`src/rtl/rf_wb_ctrl_pkg.sv`:
```
// Shared core defines for the writeback controller: requester count,
// data width, register index width and the requester index enum.
package rf_wb_ctrl_pkg;

    localparam int NREQ      = 3;
    localparam int XLEN      = 64;
    localparam int REG_IDX_W = 5;

    // Writeback requester slots; the index is the bit position in req_valid/req_ready.
    typedef enum logic [1:0] {
        REQ_EXU = 2'd0,
        REQ_LSU = 2'd1,
        REQ_MDU = 2'd2
    } req_idx_e;

endpackage

```
`src/rtl/rf_wb_ctrl_rr_arb.sv`:
```
// Round-robin arbiter. The search starts one slot past the last granted
// requester; the pointer only moves when the caller reports an accepted
// transfer through advance. Grants are forced low while rst_n is low.
module rr_arb #(
    parameter int N = 3
) (
    input  logic         clk,
    input  logic         rst_n,
    input  logic [N-1:0] valid,
    input  logic         advance,
    output logic [N-1:0] grant
);

    localparam int IW = (N > 1) ? $clog2(N) : 1;

    logic [IW-1:0] last_r;
    logic [IW-1:0] grant_idx_s;
    logic [N-1:0]  grant_s;
    logic          found_s;
    int            idx_s;

    // Rotating priority search starting after the last winner.
    always_comb begin
        grant_s     = '0;
        grant_idx_s = last_r;
        found_s     = 1'b0;
        idx_s       = 0;
        for (int k = 1; k <= N; k++) begin
            idx_s = (int'(last_r) + k) % N;
            if (!found_s && valid[IW'(idx_s)]) begin
                found_s             = 1'b1;
                grant_s[IW'(idx_s)] = 1'b1;
                grant_idx_s         = IW'(idx_s);
            end else begin
                found_s = found_s;
            end
        end
    end

    assign grant = rst_n ? grant_s : '0;

    // Last-grant pointer; reset value N-1 gives requester 0 first priority.
    always_ff @(posedge clk or negedge rst_n) begin
        if (!rst_n) begin
            last_r <= IW'(N - 1);
        end else if (advance) begin
            last_r <= grant_idx_s;
        end else begin
            last_r <= last_r;
        end
    end

endmodule

```
`src/rtl/rf_wb_ctrl.sv`:
```
// Register-file writeback controller: arbitrates EXU/LSU/MDU writebacks
// onto the single regfile write port (one registered write per cycle),
// drops writes to x0, and tracks pending destinations in a scoreboard.
// Optional feature macro RF_WB_BYPASS_EN adds forwarding of the write
// currently on the regfile port and masks busy for forwarded operands.
module rf_wb_ctrl
    import rf_wb_ctrl_pkg::*;
#(
    parameter int NREQ = rf_wb_ctrl_pkg::NREQ,
    parameter int XLEN = rf_wb_ctrl_pkg::XLEN
) (
    input  logic                 core_clk,
    input  logic                 core_rst_n,
    input  logic [NREQ-1:0]      req_valid,
    output logic [NREQ-1:0]      req_ready,
    input  logic [NREQ*5-1:0]    req_rd,
    input  logic [NREQ*XLEN-1:0] req_data,
    input  logic                 iss_valid,
    input  logic [4:0]           iss_rd,
    input  logic                 flush,
    input  logic [4:0]           rs1_addr,
    input  logic [4:0]           rs2_addr,
    output logic                 rs1_busy,
    output logic                 rs2_busy,
`ifdef RF_WB_BYPASS_EN
    output logic                 rs1_fwd,
    output logic                 rs2_fwd,
    output logic [XLEN-1:0]      rs1_fwd_data,
    output logic [XLEN-1:0]      rs2_fwd_data,
`endif
    output logic                 rf_wen,
    output logic [4:0]           rf_waddr,
    output logic [XLEN-1:0]      rf_wdata
);

    logic [NREQ-1:0]      grant_s;
    logic                 accept_s;
    logic [REG_IDX_W-1:0] sel_rd_s;
    logic [XLEN-1:0]      sel_data_s;
    logic                 rf_wen_r;
    logic [REG_IDX_W-1:0] rf_waddr_r;
    logic [XLEN-1:0]      rf_wdata_r;
    logic [31:0]          sb_r;
    logic [31:0]          sb_nxt_s;

    rr_arb #(.N(NREQ)) u_rr_arb (
        .clk     (core_clk),
        .rst_n   (core_rst_n),
        .valid   (req_valid),
        .advance (accept_s),
        .grant   (grant_s)
    );

    // Grants only go to valid requesters, so any grant is an accepted transfer.
    assign req_ready = grant_s;
    assign accept_s  = |grant_s;

    // Select destination and data of the granted requester.
    always_comb begin
        sel_rd_s   = '0;
        sel_data_s = '0;
        for (int i = 0; i < NREQ; i++) begin
            if (grant_s[i]) begin
                sel_rd_s   = req_rd[i*REG_IDX_W +: REG_IDX_W];
                sel_data_s = req_data[i*XLEN +: XLEN];
            end else begin
                sel_rd_s   = sel_rd_s;
                sel_data_s = sel_data_s;
            end
        end
    end

    // Regfile write port register; x0 writes are accepted but never strobed.
    always_ff @(posedge core_clk or negedge core_rst_n) begin
        if (!core_rst_n) begin
            rf_wen_r   <= 1'b0;
            rf_waddr_r <= 5'd0;
            rf_wdata_r <= '0;
        end else if (accept_s) begin
            rf_wen_r   <= (sel_rd_s != 5'd0);
            rf_waddr_r <= sel_rd_s;
            rf_wdata_r <= sel_data_s;
        end else begin
            rf_wen_r   <= 1'b0;
            rf_waddr_r <= rf_waddr_r;
            rf_wdata_r <= rf_wdata_r;
        end
    end

    assign rf_wen   = rf_wen_r;
    assign rf_waddr = rf_waddr_r;
    assign rf_wdata = rf_wdata_r;

    // Scoreboard next state: flush beats everything, a set beats a same-index clear.
    always_comb begin
        sb_nxt_s = sb_r;
        if (flush) begin
            sb_nxt_s = 32'd0;
        end else begin
            if (rf_wen_r) begin
                sb_nxt_s[rf_waddr_r] = 1'b0;
            end else begin
                sb_nxt_s = sb_nxt_s;
            end
            if (iss_valid && (iss_rd != 5'd0)) begin
                sb_nxt_s[iss_rd] = 1'b1;
            end else begin
                sb_nxt_s = sb_nxt_s;
            end
        end
        sb_nxt_s[0] = 1'b0;
    end

    // Scoreboard register.
    always_ff @(posedge core_clk or negedge core_rst_n) begin
        if (!core_rst_n) begin
            sb_r <= 32'd0;
        end else begin
            sb_r <= sb_nxt_s;
        end
    end

`ifdef RF_WB_BYPASS_EN
    assign rs1_fwd      = rf_wen_r && (rf_waddr_r == rs1_addr) && (rs1_addr != 5'd0);
    assign rs2_fwd      = rf_wen_r && (rf_waddr_r == rs2_addr) && (rs2_addr != 5'd0);
    assign rs1_fwd_data = rf_wdata_r;
    assign rs2_fwd_data = rf_wdata_r;
    assign rs1_busy     = sb_r[rs1_addr] & ~rs1_fwd;
    assign rs2_busy     = sb_r[rs2_addr] & ~rs2_fwd;
`else
    assign rs1_busy     = sb_r[rs1_addr];
    assign rs2_busy     = sb_r[rs2_addr];
`endif

endmodule
```
`config.mk`:
```
export PLATFORM = asap7
export DESIGN_NAME = rf_wb_ctrl
export DESIGN_NICKNAME = d
export VERILOG_FILES = /design/src/rtl/rf_wb_ctrl_pkg.sv /design/src/rtl/rf_wb_ctrl_rr_arb.sv /design/src/rtl/rf_wb_ctrl.sv
export SDC_FILE = /design/constraint.sdc
export NUM_CORES = 1
export LEC_CHECK = 0
export BUFFER_PORTS_ARGS = -buffer_cell BUFx2_ASAP7_75t_R
export CAP_MARGIN = 5
export CORE_MARGIN = 1
export CORE_UTILIZATION = 52
export CORNER = BC
export CTS_BUF_LIST = BUFx2_ASAP7_75t_R BUFx4_ASAP7_75t_R BUFx8_ASAP7_75t_R
export CTS_CLUSTER_DIAMETER = 5
export CTS_CLUSTER_SIZE = 10
export DETAILED_ROUTE_END_ITERATION = 8
export PLACE_DENSITY = 0.82
export SKIP_CTS_REPAIR_TIMING = 1
export SLEW_MARGIN = 40
export SYNTH_ARGS = -nofsm -noshare
export SYNTH_HDL_FRONTEND = slang
export SYNTH_SLANG_ARGS = --single-unit
```
`constraint.sdc`:
```
# times in ps, capacitances in fF
create_clock -name core_clk -period 210 [get_ports core_clk]
set_input_delay 0 -clock core_clk [delete_from_list [all_inputs] [get_ports core_clk]]
set_output_delay 0 -clock core_clk [all_outputs]
set_load 0.5 [all_outputs]
```
==> summary.txt, run 1 <==
CTS
  – Total CTS buffers: 9
  – Root buf cell: BUFx4
  – Worst-skew pair later-pin latency: 51 ps
  – H-tree levels: 3
  – Clock Pin Slew Worst Setup and Hold Paths: 25 ps
  – CTS tree: built
  – Longest Clk Path Bufs: 2
  – Clk sinks: 103

Worst setup path
  – R2R Setup Slk: -3 ps
  – Setup crit end kind: primary output
  – FF-to-FF path depth: 8
  – CP Launch Type: flop
  – WS Path Type: reg -> out
  – Crit Reg-Reg Endpoint: rf_wen
  – Critical path arrival: 215 ps
  – Crit-path max FO: 18
  – Worst R2R Start: u_rr_arb.last_r[1]
  – Slowest stage cell, crit path: DFFASRHQNx1
  – Critical Path RT: 210 ps
  – CP max stage delay: 53 ps
  – CP Cell Sequence: AND2x4, AO221x2, INVx5, BUFx12f, BUFx2

Pwr
  – Net Sw Frac: 0.3466
  – Sequential Power Share: 0.357
  – PwrDens: 17,250 nW/um^2
  – Clk pwr share: 0.148
  – NetSw: 0.8672 mW
  – Peak VDD IR: 6.944 mV
  – Internal power: 1.635 mW
  – Leak pwr: 76.89 nW
  – Combinational power share: 0.495

Timing
  – Final period util: 1.023
  – Fin worst setup slack: -4.919 ps
  – Fmax: 4653 MHz
  – Endpoints failing setup: 8
  – Rel. slew slack: 0.5326
  – Least-Margin Pin Slew: 149.6 ps
  – Max Slew Vio Count: 0
  – Worst hold slack: -24.09 ps
  – Hold Vio Cnt, Final: 64
  – Clk_skew: 4.379 ps
  – RSZ-0062 raised after global routing: yes
  – Setup TNS: -13.97 ps
  – Tmin final: 214.9 ps

Synthesis
  – Mapped Cells: 759
  – Synth Warn #: 1
  – Sequential cell area fraction in the yosys report: 0.3791
  – Yosys reg bits: 103
  – Mean Syn Cell Area: 0.1357 um^2
  – Synthesized area: 103.0 um^2
  – Yosys cell types: 32

Die
  – Die H: 16.07 um
  – Core ar.: 193.3 um^2
  – Num rows: 51
  – Starting Density: 0.5328
  – Die X: 16.07 um
  – IO Count: 304
  – Die ar.: 258.4 um^2

Global routing
  – Gr usage total: 0.1165
  – Wire length of the first global-routing pass: 3.895 mm
  – GR Overflow Total: 0
  – Number of global-route vias before repair: 7,741
  – Largest net degree at the start of global routing: 71

Finish
  – Non-filler cells, final: 1,429
  – Antenna cells: 0
  – Final instance area: 145.1 um^2
  – Share of cells above drive strength 1: 0.5878
  – Layout area overhead: 40.82%
  – Util after Layout: 0.7503
  – Final net count: 1,553
  – Fill cells: 854

Drt
  – Pre-Repair DR Iteration Count: 4
  – DR WL M4: 480 um
  – WL/cell: 2.312 um
  – Routed length on M2: 982 um
  – Drt via density: 7.122
  – Routed Antenna Nets: 0
  – Routed wire length: 3.304 mm
  – Vias post-DR: 10,180
  – DRC: 0
  – M3 WL: 1.631 mm
  – DR iter-0 viols: 218

Place
  – Placed Area: 124.3 um^2
  – Port Buffers: 233
  – Placed Cells: 1,156
  – Placer congestion estimate: 0.5697
  – Detail Placement HPWL: 1.927 mm

Hold path
  – Hold depth: 3
  – HP Class: in -> reg
  – Hold Startpoint: req_data[109]
  – Hold EP: rf_wdata[45]

Outcome
  – Failing checks: hold timing, setup timing
  – Status: complete, but fails checks

Job
  – Max Cap Viol: 0
layer usage:
layer	track usage	share of wire
M7	0	0
M6	0	0
M5	0.05642	0.064
M4	0.05617	0.15
M3	0.2093	0.49
M2	0.2569	0.30
synth_stat cells (all sizes together):
library cell | instances | area share
NAND2 | 22 | 0.019
AND2 | 11 | 0.0099
AO31 | 1 | 0.0023
AND4 | 2 | 0.0020
OA211 | 14 | 0.016
TIELO | 1 | 0.00042
INV | 107 | 0.046
AO32 | 6 | 0.0068
OR2 | 64 | 0.054
AO33 | 1 | 0.0014
OR3 | 9 | 0.0076
OA21 | 96 | 0.095
BUF | 57 | 0.048
TIEHI | 1 | 0.00042
OAI21 | 1 | 0.0011
OR5 | 1 | 0.0011
NOR2 | 44 | 0.037
DFFASRHQN | 103 | 0.38
AOI21 | 5 | 0.0057
OR4 | 12 | 0.012
AO21 | 52 | 0.044
AO222 | 3 | 0.0051
AND3 | 80 | 0.068
AO221 | 3 | 0.0044
OA31 | 63 | 0.13
layout make-up:
type	count	area, um^2	area share
clock inverter	4	0.2916	0.002010
inverter	107	4.753	0.03277
tap	102	2.974	0.02050
multi-input combinational	490	54.25	0.3740
sequential	103	39.05	0.2692
tie	104	4.549	0.03136
clock buffer	10	0.9914	0.006835
timing repair buffer	509	38.20	0.2633
cell families after synthesis:
family          Yosys count  synth area share
other cells               2         0.0008493
flops                   103            0.3791
simple gates            245            0.2109
compound gates          245            0.3156
buf+inv                 164           0.09356
metrics by stage:
step	power (mW)	hold WS (ps)	setup slack, ps
floorplan	1.662	-25.79	23.82
global placement	1.982	23.41	9.213
detailed placement	1.991	23.30	7.266
CTS	2.339	-32.87	-25.70
global route	2.558	-25.98	-9.325
finish	2.502	-24.09	-4.919
flip-flops by register name (all words and copies together) (netlist names):
register and cells:
u_rr_arb.last_r 2, rf_wdata 64, sb_r 31, rf_waddr 5
rf_wen 1
how the worst max path moves through the flow:
stage                                   from            to  slack, ps  depth (start not counted)
final                     u_rr_arb.last_r[0]  req_ready[1]         -5                          5
after global routing      u_rr_arb.last_r[0]  req_ready[1]         -9                          5
after CTS                 u_rr_arb.last_r[0]  req_ready[1]        -26                          5
after detailed placement  u_rr_arb.last_r[0]  rf_wdata[33]          7                          5
after global placement    u_rr_arb.last_r[0]  rf_wdata[33]          9                          5
after floorplan           u_rr_arb.last_r[0]   rf_wdata[0]         24                          5
power groups by stage:
stage / Clock [mW] / Sequential [mW] / Combinational, mW
after floorplan: 0 / 0.897 / 0.765
after global placement: 0 / 0.901 / 1.08
after global routing: 0.384 / 0.897 / 1.28
after CTS: 0.364 / 0.886 / 1.09
after detailed placement: 0 / 0.905 / 1.09
final: 0.372 / 0.892 / 1.24
worst max-delay path, delay by kind of cell, from the launching register on:
family | cells | cell delay, ps
AO/OA/AOI/OAI | 1 | 33
buffers and inverters | 3 | 49
flip-flops | 1 | 53
AND/OR/NAND/NOR | 1 | 20
placed cells by master (no fill, tap or decap), types with 2 or more instances in the layout:
cell type    count
AO32x1           6
AO221x1          2
DFFASRHQNx1    103
NAND2x1         22
BUFx6f           6
AND3x1          80
AND2x2          10
OA31x2          63
INVx2            2
OR2x2           64
BUFx2          471
BUFx4            9
AO222x2          3
TIEHIx1        103
OR3x1            9
INVx3            2
OA211x2         14
AND4x1           2
BUFx3           32
INVx1          105
AOI21x1          5
OR4x1           12
NOR2x1          44
OA21x2          96
AO21x1          51
Note: power is estimated with default switching activity, not from simulation.
==> run 2: changes to the inputs <==
ABC_CLOCK_PERIOD_IN_PS = 210   (was default)
BUFFER_PORTS_ARGS = -buffer_cell BUFx4_ASAP7_75t_R   (was -buffer_cell BUFx2_ASAP7_75t_R)
CORE_UTILIZATION = 50   (was 52)
PLACE_DENSITY = 0.79   (was 0.82)
==> summary.txt, run 2 (synthesized netlist as in run 1, its figures left out) <==
Finish
  – Util after Layout: 0.7599
  – Most common cell after layout, fill and taps aside: BUFx2
  – Commonest non-fill, non-tap cells in the layout: 241 x BUFx2, 239 x BUFx4, 105 x INVx1
  – Share of cells above drive strength 1: 0.5890
  – Max reg flops: 64
  – Final net count: 1,555
  – Antenna cells: 0
  – Layout area overhead: 48.21%

Worst setup path
  – Slowest stage cell, crit path: DFFASRHQNx1
  – Critical Path RT: 250 ps
  – CP max stage delay: 56 ps
  – WS Path Type: reg -> reg
  – CP Launch Type: flop
  – Critical path arrival: 254 ps
  – Crit-path max FO: 5
  – Setup crit end kind: flop
  – CP Cell Sequence: AND2x4, AO221x2, INVx2, BUFx6f, BUFx4f, BUFx3, AO32x1, AO221x1

Die
  – Core ar.: 200.9 um^2
  – Die ar.: 267.4 um^2
  – Die H: 16.35 um
  – Die X: 16.35 um
  – Starting Density: 0.5127
  – Num rows: 52
  – IO Count: 304

Job
  – Max Cap Viol: 0

Timing
  – Final period util: 1.020
  – Fin worst setup slack: -4.218 ps
  – Least-Margin Pin Slew: 155.6 ps
  – Fmax: 4668 MHz
  – Rel. slew slack: 0.5137
  – Max Slew Vio Count: 0
  – Tmin final: 214.2 ps
  – Clk_skew: 3.181 ps
  – RSZ-0062 raised after global routing: yes
  – Hold Vio Cnt, Final: 32
  – Endpoints failing setup: 8
  – Worst hold slack: -18.14 ps

Drt
  – Pre-Repair DR Iteration Count: 4
  – Routed wire length: 3.171 mm
  – Routed length on M2: 1.015 mm
  – M3 WL: 1.563 mm
  – DR WL M4: 422 um
  – Routed Antenna Nets: 0
  – Drt via density: 6.877
  – WL/cell: 2.210 um
  – Top Layer Used: M5
  – DRC: 0
  – Vias post-DR: 9,868
  – DR iter-0 viols: 291

CTS
  – CTS tree: built
  – Longest Clk Path Bufs: 2
  – Total CTS buffers: 9
  – H-tree levels: 3
  – Clock Pin Slew Worst Setup and Hold Paths: 24 ps
  – Root buf cell: BUFx4
  – Worst-skew pair later-pin latency: 50 ps
  – Clk sinks: 103

Global routing
  – GR Overflow Total: 0
  – Gr usage total: 0.1185
  – Wire length of the first global-routing pass: 4.030 mm
  – Number of global-route vias before repair: 7,746
  – Largest net degree at the start of global routing: 60

Place
  – Port Buffers: 233
  – Placer congestion estimate: 0.5616
  – Detail Placement HPWL: 1.934 mm

Pwr
  – Clk pwr share: 0.152
  – Internal power: 1.817 mW
  – Leak pwr: 83.94 nW
  – Net Sw Frac: 0.3229
  – Power after layout: 2.684 mW
  – Sequential Power Share: 0.331
  – PwrDens: 17,580 nW/um^2
  – Peak VDD IR: 6.050 mV
  – NetSw: 0.8666 mW
  – Combinational power share: 0.517

Outcome
  – Status: complete, but fails checks
  – Failing checks: hold timing, setup timing

Hold path
  – HP Class: in -> reg
[run 2: cell types whose count changed in the layout (fill, tap and decap cells not counted)]
| cell | delta |
|---|---|
| BUFx4f | +5 |
| AND2x2 | -1 |
| BUFx12f | +1 |
| BUFx10 | +1 |
| BUFx8 | +1 |
| INVx2 | +1 |
| BUFx4 | +230 |
| AND2x4 | +1 |
| BUFx3 | -4 |
| BUFx2 | -230 |
| BUFx6f | -1 |
[run 2: path summary, 6_finish.rpt]
path | start | to | slack, ps | depth (start not counted)
min in group asynchronous | core_rst_n | rf_wdata[17] | -0.07 | 3
hold reg to reg | u_rr_arb.last_r[1] | u_rr_arb.last_r[1] | 54 | 2
hold / removal | req_data[70] | rf_wdata[6] | -18 | 3
setup / recovery | u_rr_arb.last_r[0] | rf_wen | -4 | 8
setup reg to reg | u_rr_arb.last_r[0] | rf_wen | -4 | 8
max in group asynchronous | core_rst_n | u_rr_arb.last_r[1] | 160 | 4
[run 2: metal layers]
| metal | vias to the layer above | track usage |
|---|---|---|
| M7 | - | 0 |
| M6 | 0 | 0 |
| M5 | 0 | 0.05745 |
| M4 | 153 | 0.06554 |
| M3 | 852 | 0.2091 |
| M2 | 5246 | 0.2595 |
| M1 | 3617 | - |
[run 2: stage by stage]
stage	area [um^2]	setup TNS, ps	setup WS, ps	hold slack (ps)	instances
after floorplan	107.5	0	23.82	-25.79	861
after global placement	131.1	0	8.596	27.88	1156
after detailed placement	131.1	0	6.779	28.17	1156
after CTS	132.6	-58.82	-29.34	-28.62	1172
after global routing	152.7	-45.57	-11.04	-20.34	1435
final	152.7	-10.34	-4.218	-18.14	1435
[run 2: cell type report]
type                            instances  area (um^2)
Tie cell                              104        4.549
Clock buffer                           11        1.166
Multi-Input combinational cell        490        54.31
Inverter                              107        4.709
Timing Repair Buffer                  511        45.46
Fill cell                             878        48.25
Sequential cell                       103        39.05
Clock inverter                          5       0.3937
Tap cell                              104        3.033
[run 2: power groups by stage]
stage	Combinational, mW	Sequential (mW)	Clock [mW]
4_1_cts	1.23	0.887	0.405
6_report	1.39	0.889	0.408
5_1_grt	1.43	0.896	0.425
3_5_place_dp	1.23	0.905	0
2_1_floorplan	0.765	0.897	0
3_3_place_gp	1.22	0.903	0
[run 2: worst max-delay path, delay by kind of cell, from the launching register on]
kind / cells / cell delay (ps)
DFF: 1 / 56
AOI/OAI and AO/OA: 3 / 68
and+or+nand+nor: 1 / 23
buffers and inverters: 4 / 52
==> run 3: changes to the inputs <==
CORE_UTILIZATION = 52   (was 50)
PLACE_DENSITY = 0.82   (was 0.79)
==> summary.txt, run 3 (synthesized netlist as in run 1, its figures left out) <==
Finish
  – Layout area overhead: 47.84%
  – Final net count: 1,552
  – Most common cell after layout, fill and taps aside: BUFx2
  – Commonest non-fill, non-tap cells in the layout: 241 x BUFx2, 239 x BUFx4, 105 x INVx1
  – Fill cells: 768
  – Max reg flops: 64
  – Multi-input logic area: 54.25 um^2
  – Register area: 39.05 um^2
  – Non-filler cells, final: 1,430
  – Final instance area: 152.3 um^2
  – Antenna cells: 0
  – Share of cells above drive strength 1: 0.5881

Global routing
  – GR Overflow Total: 0
  – Number of global-route vias before repair: 7,785
  – Largest net degree at the start of global routing: 71
  – Wire length of the first global-routing pass: 4.082 mm
  – Gr usage total: 0.1227

Timing
  – Clk_skew: 3.711 ps
  – Tmin final: 211.9 ps
  – Least-Margin Pin Slew: 141.1 ps
  – Fmax: 4719 MHz
  – Hold Vio Cnt, Final: 56
  – Rel. slew slack: 0.5591
  – RSZ-0062 raised after global routing: yes
  – Fin worst setup slack: -1.916 ps
  – Worst hold slack: -20.27 ps
  – Final period util: 1.009
  – Max Slew Vio Count: 0
  – Endpoints failing setup: 14

CTS
  – H-tree levels: 3
  – Root buf cell: BUFx4
  – Clk sinks: 103
  – CTS tree: built
  – Longest Clk Path Bufs: 2
  – Clock Pin Slew Worst Setup and Hold Paths: 27 ps
  – Total CTS buffers: 9
  – Worst-skew pair later-pin latency: 50 ps

Place
  – Detail Placement HPWL: 1.995 mm
  – Placed Cells: 1,157
  – Placer congestion estimate: 0.5680
  – Placed Area: 131.2 um^2
  – Port Buffers: 233

Drt
  – WL/cell: 2.262 um
  – Drt via density: 6.949
  – Routed wire length: 3.234 mm
  – Vias post-DR: 9,937
  – DR iter-0 viols: 197
  – Pre-Repair DR Iteration Count: 4
  – Routed Antenna Nets: 0
  – DRC: 0

Pwr
  – Peak VDD IR: 6.414 mV
  – Leak pwr: 84.65 nW
  – PwrDens: 17,730 nW/um^2

Die
  – Die X: 16.07 um
  – IO Count: 304
  – Die H: 16.07 um
  – Num rows: 51
  – Core ar.: 193.3 um^2
  – Starting Density: 0.5328
  – Die ar.: 258.4 um^2

Worst setup path
  – Critical Path RT: 249 ps
  – Setup crit end kind: flop
  – WS Path Type: reg -> reg
  – Crit-path max FO: 11
  – Critical path arrival: 251 ps
  – CP max stage delay: 55 ps
  – CP Cell Sequence: BUFx3, NOR2x1, AO221x2, INVx5, BUFx3, BUFx3, BUFx6f, OA31x2
  – Slowest stage cell, crit path: DFFASRHQNx1
  – CP Launch Type: flop
  – Top cell by count, worst path: BUFx3

Outcome
  – Status: complete, but fails checks
  – Failing checks: hold timing, setup timing

Hold path
  – HP Class: in -> reg

Job
  – Max Cap Viol: 0
[run 3: cell count changes in the layout (fill, tap and decap cells not counted)]
cell     delta
BUFx12f     -1
BUFx4f      -3
AND2x4      -1
INVx5       +2
BUFx8       +1
BUFx10      -1
BUFx6f      +3
AND2x2      +1
BUFx3       -2
INVx2       -2
INVx4       -1
BUFx5       +1
[run 3: path summary, 6_finish.rpt]
path	endpoint	depth (start not counted)	from	slack (ps)
setup / recovery	rf_wdata[26]	8	u_rr_arb.last_r[0]	-2
hold / removal	rf_wdata[45]	3	req_data[109]	-20
setup reg to reg	rf_wdata[26]	8	u_rr_arb.last_r[0]	-2
hold reg to reg	u_rr_arb.last_r[1]	2	u_rr_arb.last_r[1]	55
max in group asynchronous	u_rr_arb.last_r[1]	4	core_rst_n	158
min in group asynchronous	rf_wdata[12]	3	core_rst_n	-2
[run 3: critical path, delay by kind of cell (launching register included)]
kind            cells  cell delay [ps]
flops               1               55
simple gates        1                7
buf+inv             5               76
compound gates      2               56
[run 3: routing by layer]
layer / global-route usage / wire length (um)
M7: 0 / 0
M6: 0 / 0
M5: 0.05908 / 201
M4: 0.07154 / 477
M3: 0.2158 / 1592
M2: 0.2650 / 962
[run 3: where the power goes]
| group | switching [mW] | internal [mW] |
|---|---|---|
| Combinational | 0.541 | 0.837 |
| Clock | 0.266 | 0.165 |
| Sequential | 0.0666 | 0.824 |
| Total | 0.874 | 1.83 |
[run 3: layout make-up]
| type | instances | area share |
|---|---|---|
| Sequential cell | 103 | 0.2564 |
| Clock inverter | 4 | 0.002298 |
| Inverter | 107 | 0.03121 |
| Tie cell | 104 | 0.02987 |
| Clock buffer | 12 | 0.008808 |
| Tap cell | 102 | 0.01953 |
| Timing Repair Buffer | 508 | 0.2956 |
| Multi-Input combinational cell | 490 | 0.3562 |
[run 3: stage by stage]
step / TNS [ps] / util / total power, mW / setup slack, ps
finish: -10.00 / 0.7877 / 2.700 / -1.916
global route: -66.93 / 0.7877 / 2.768 / -9.145
CTS: -56.30 / 0.6875 / 2.546 / -26.11
detailed placement: 0 / 0.6787 / 2.140 / 6.657
global placement: 0 / 0.6787 / 2.129 / 7.469
floorplan: 0 / - / 1.662 / 23.82
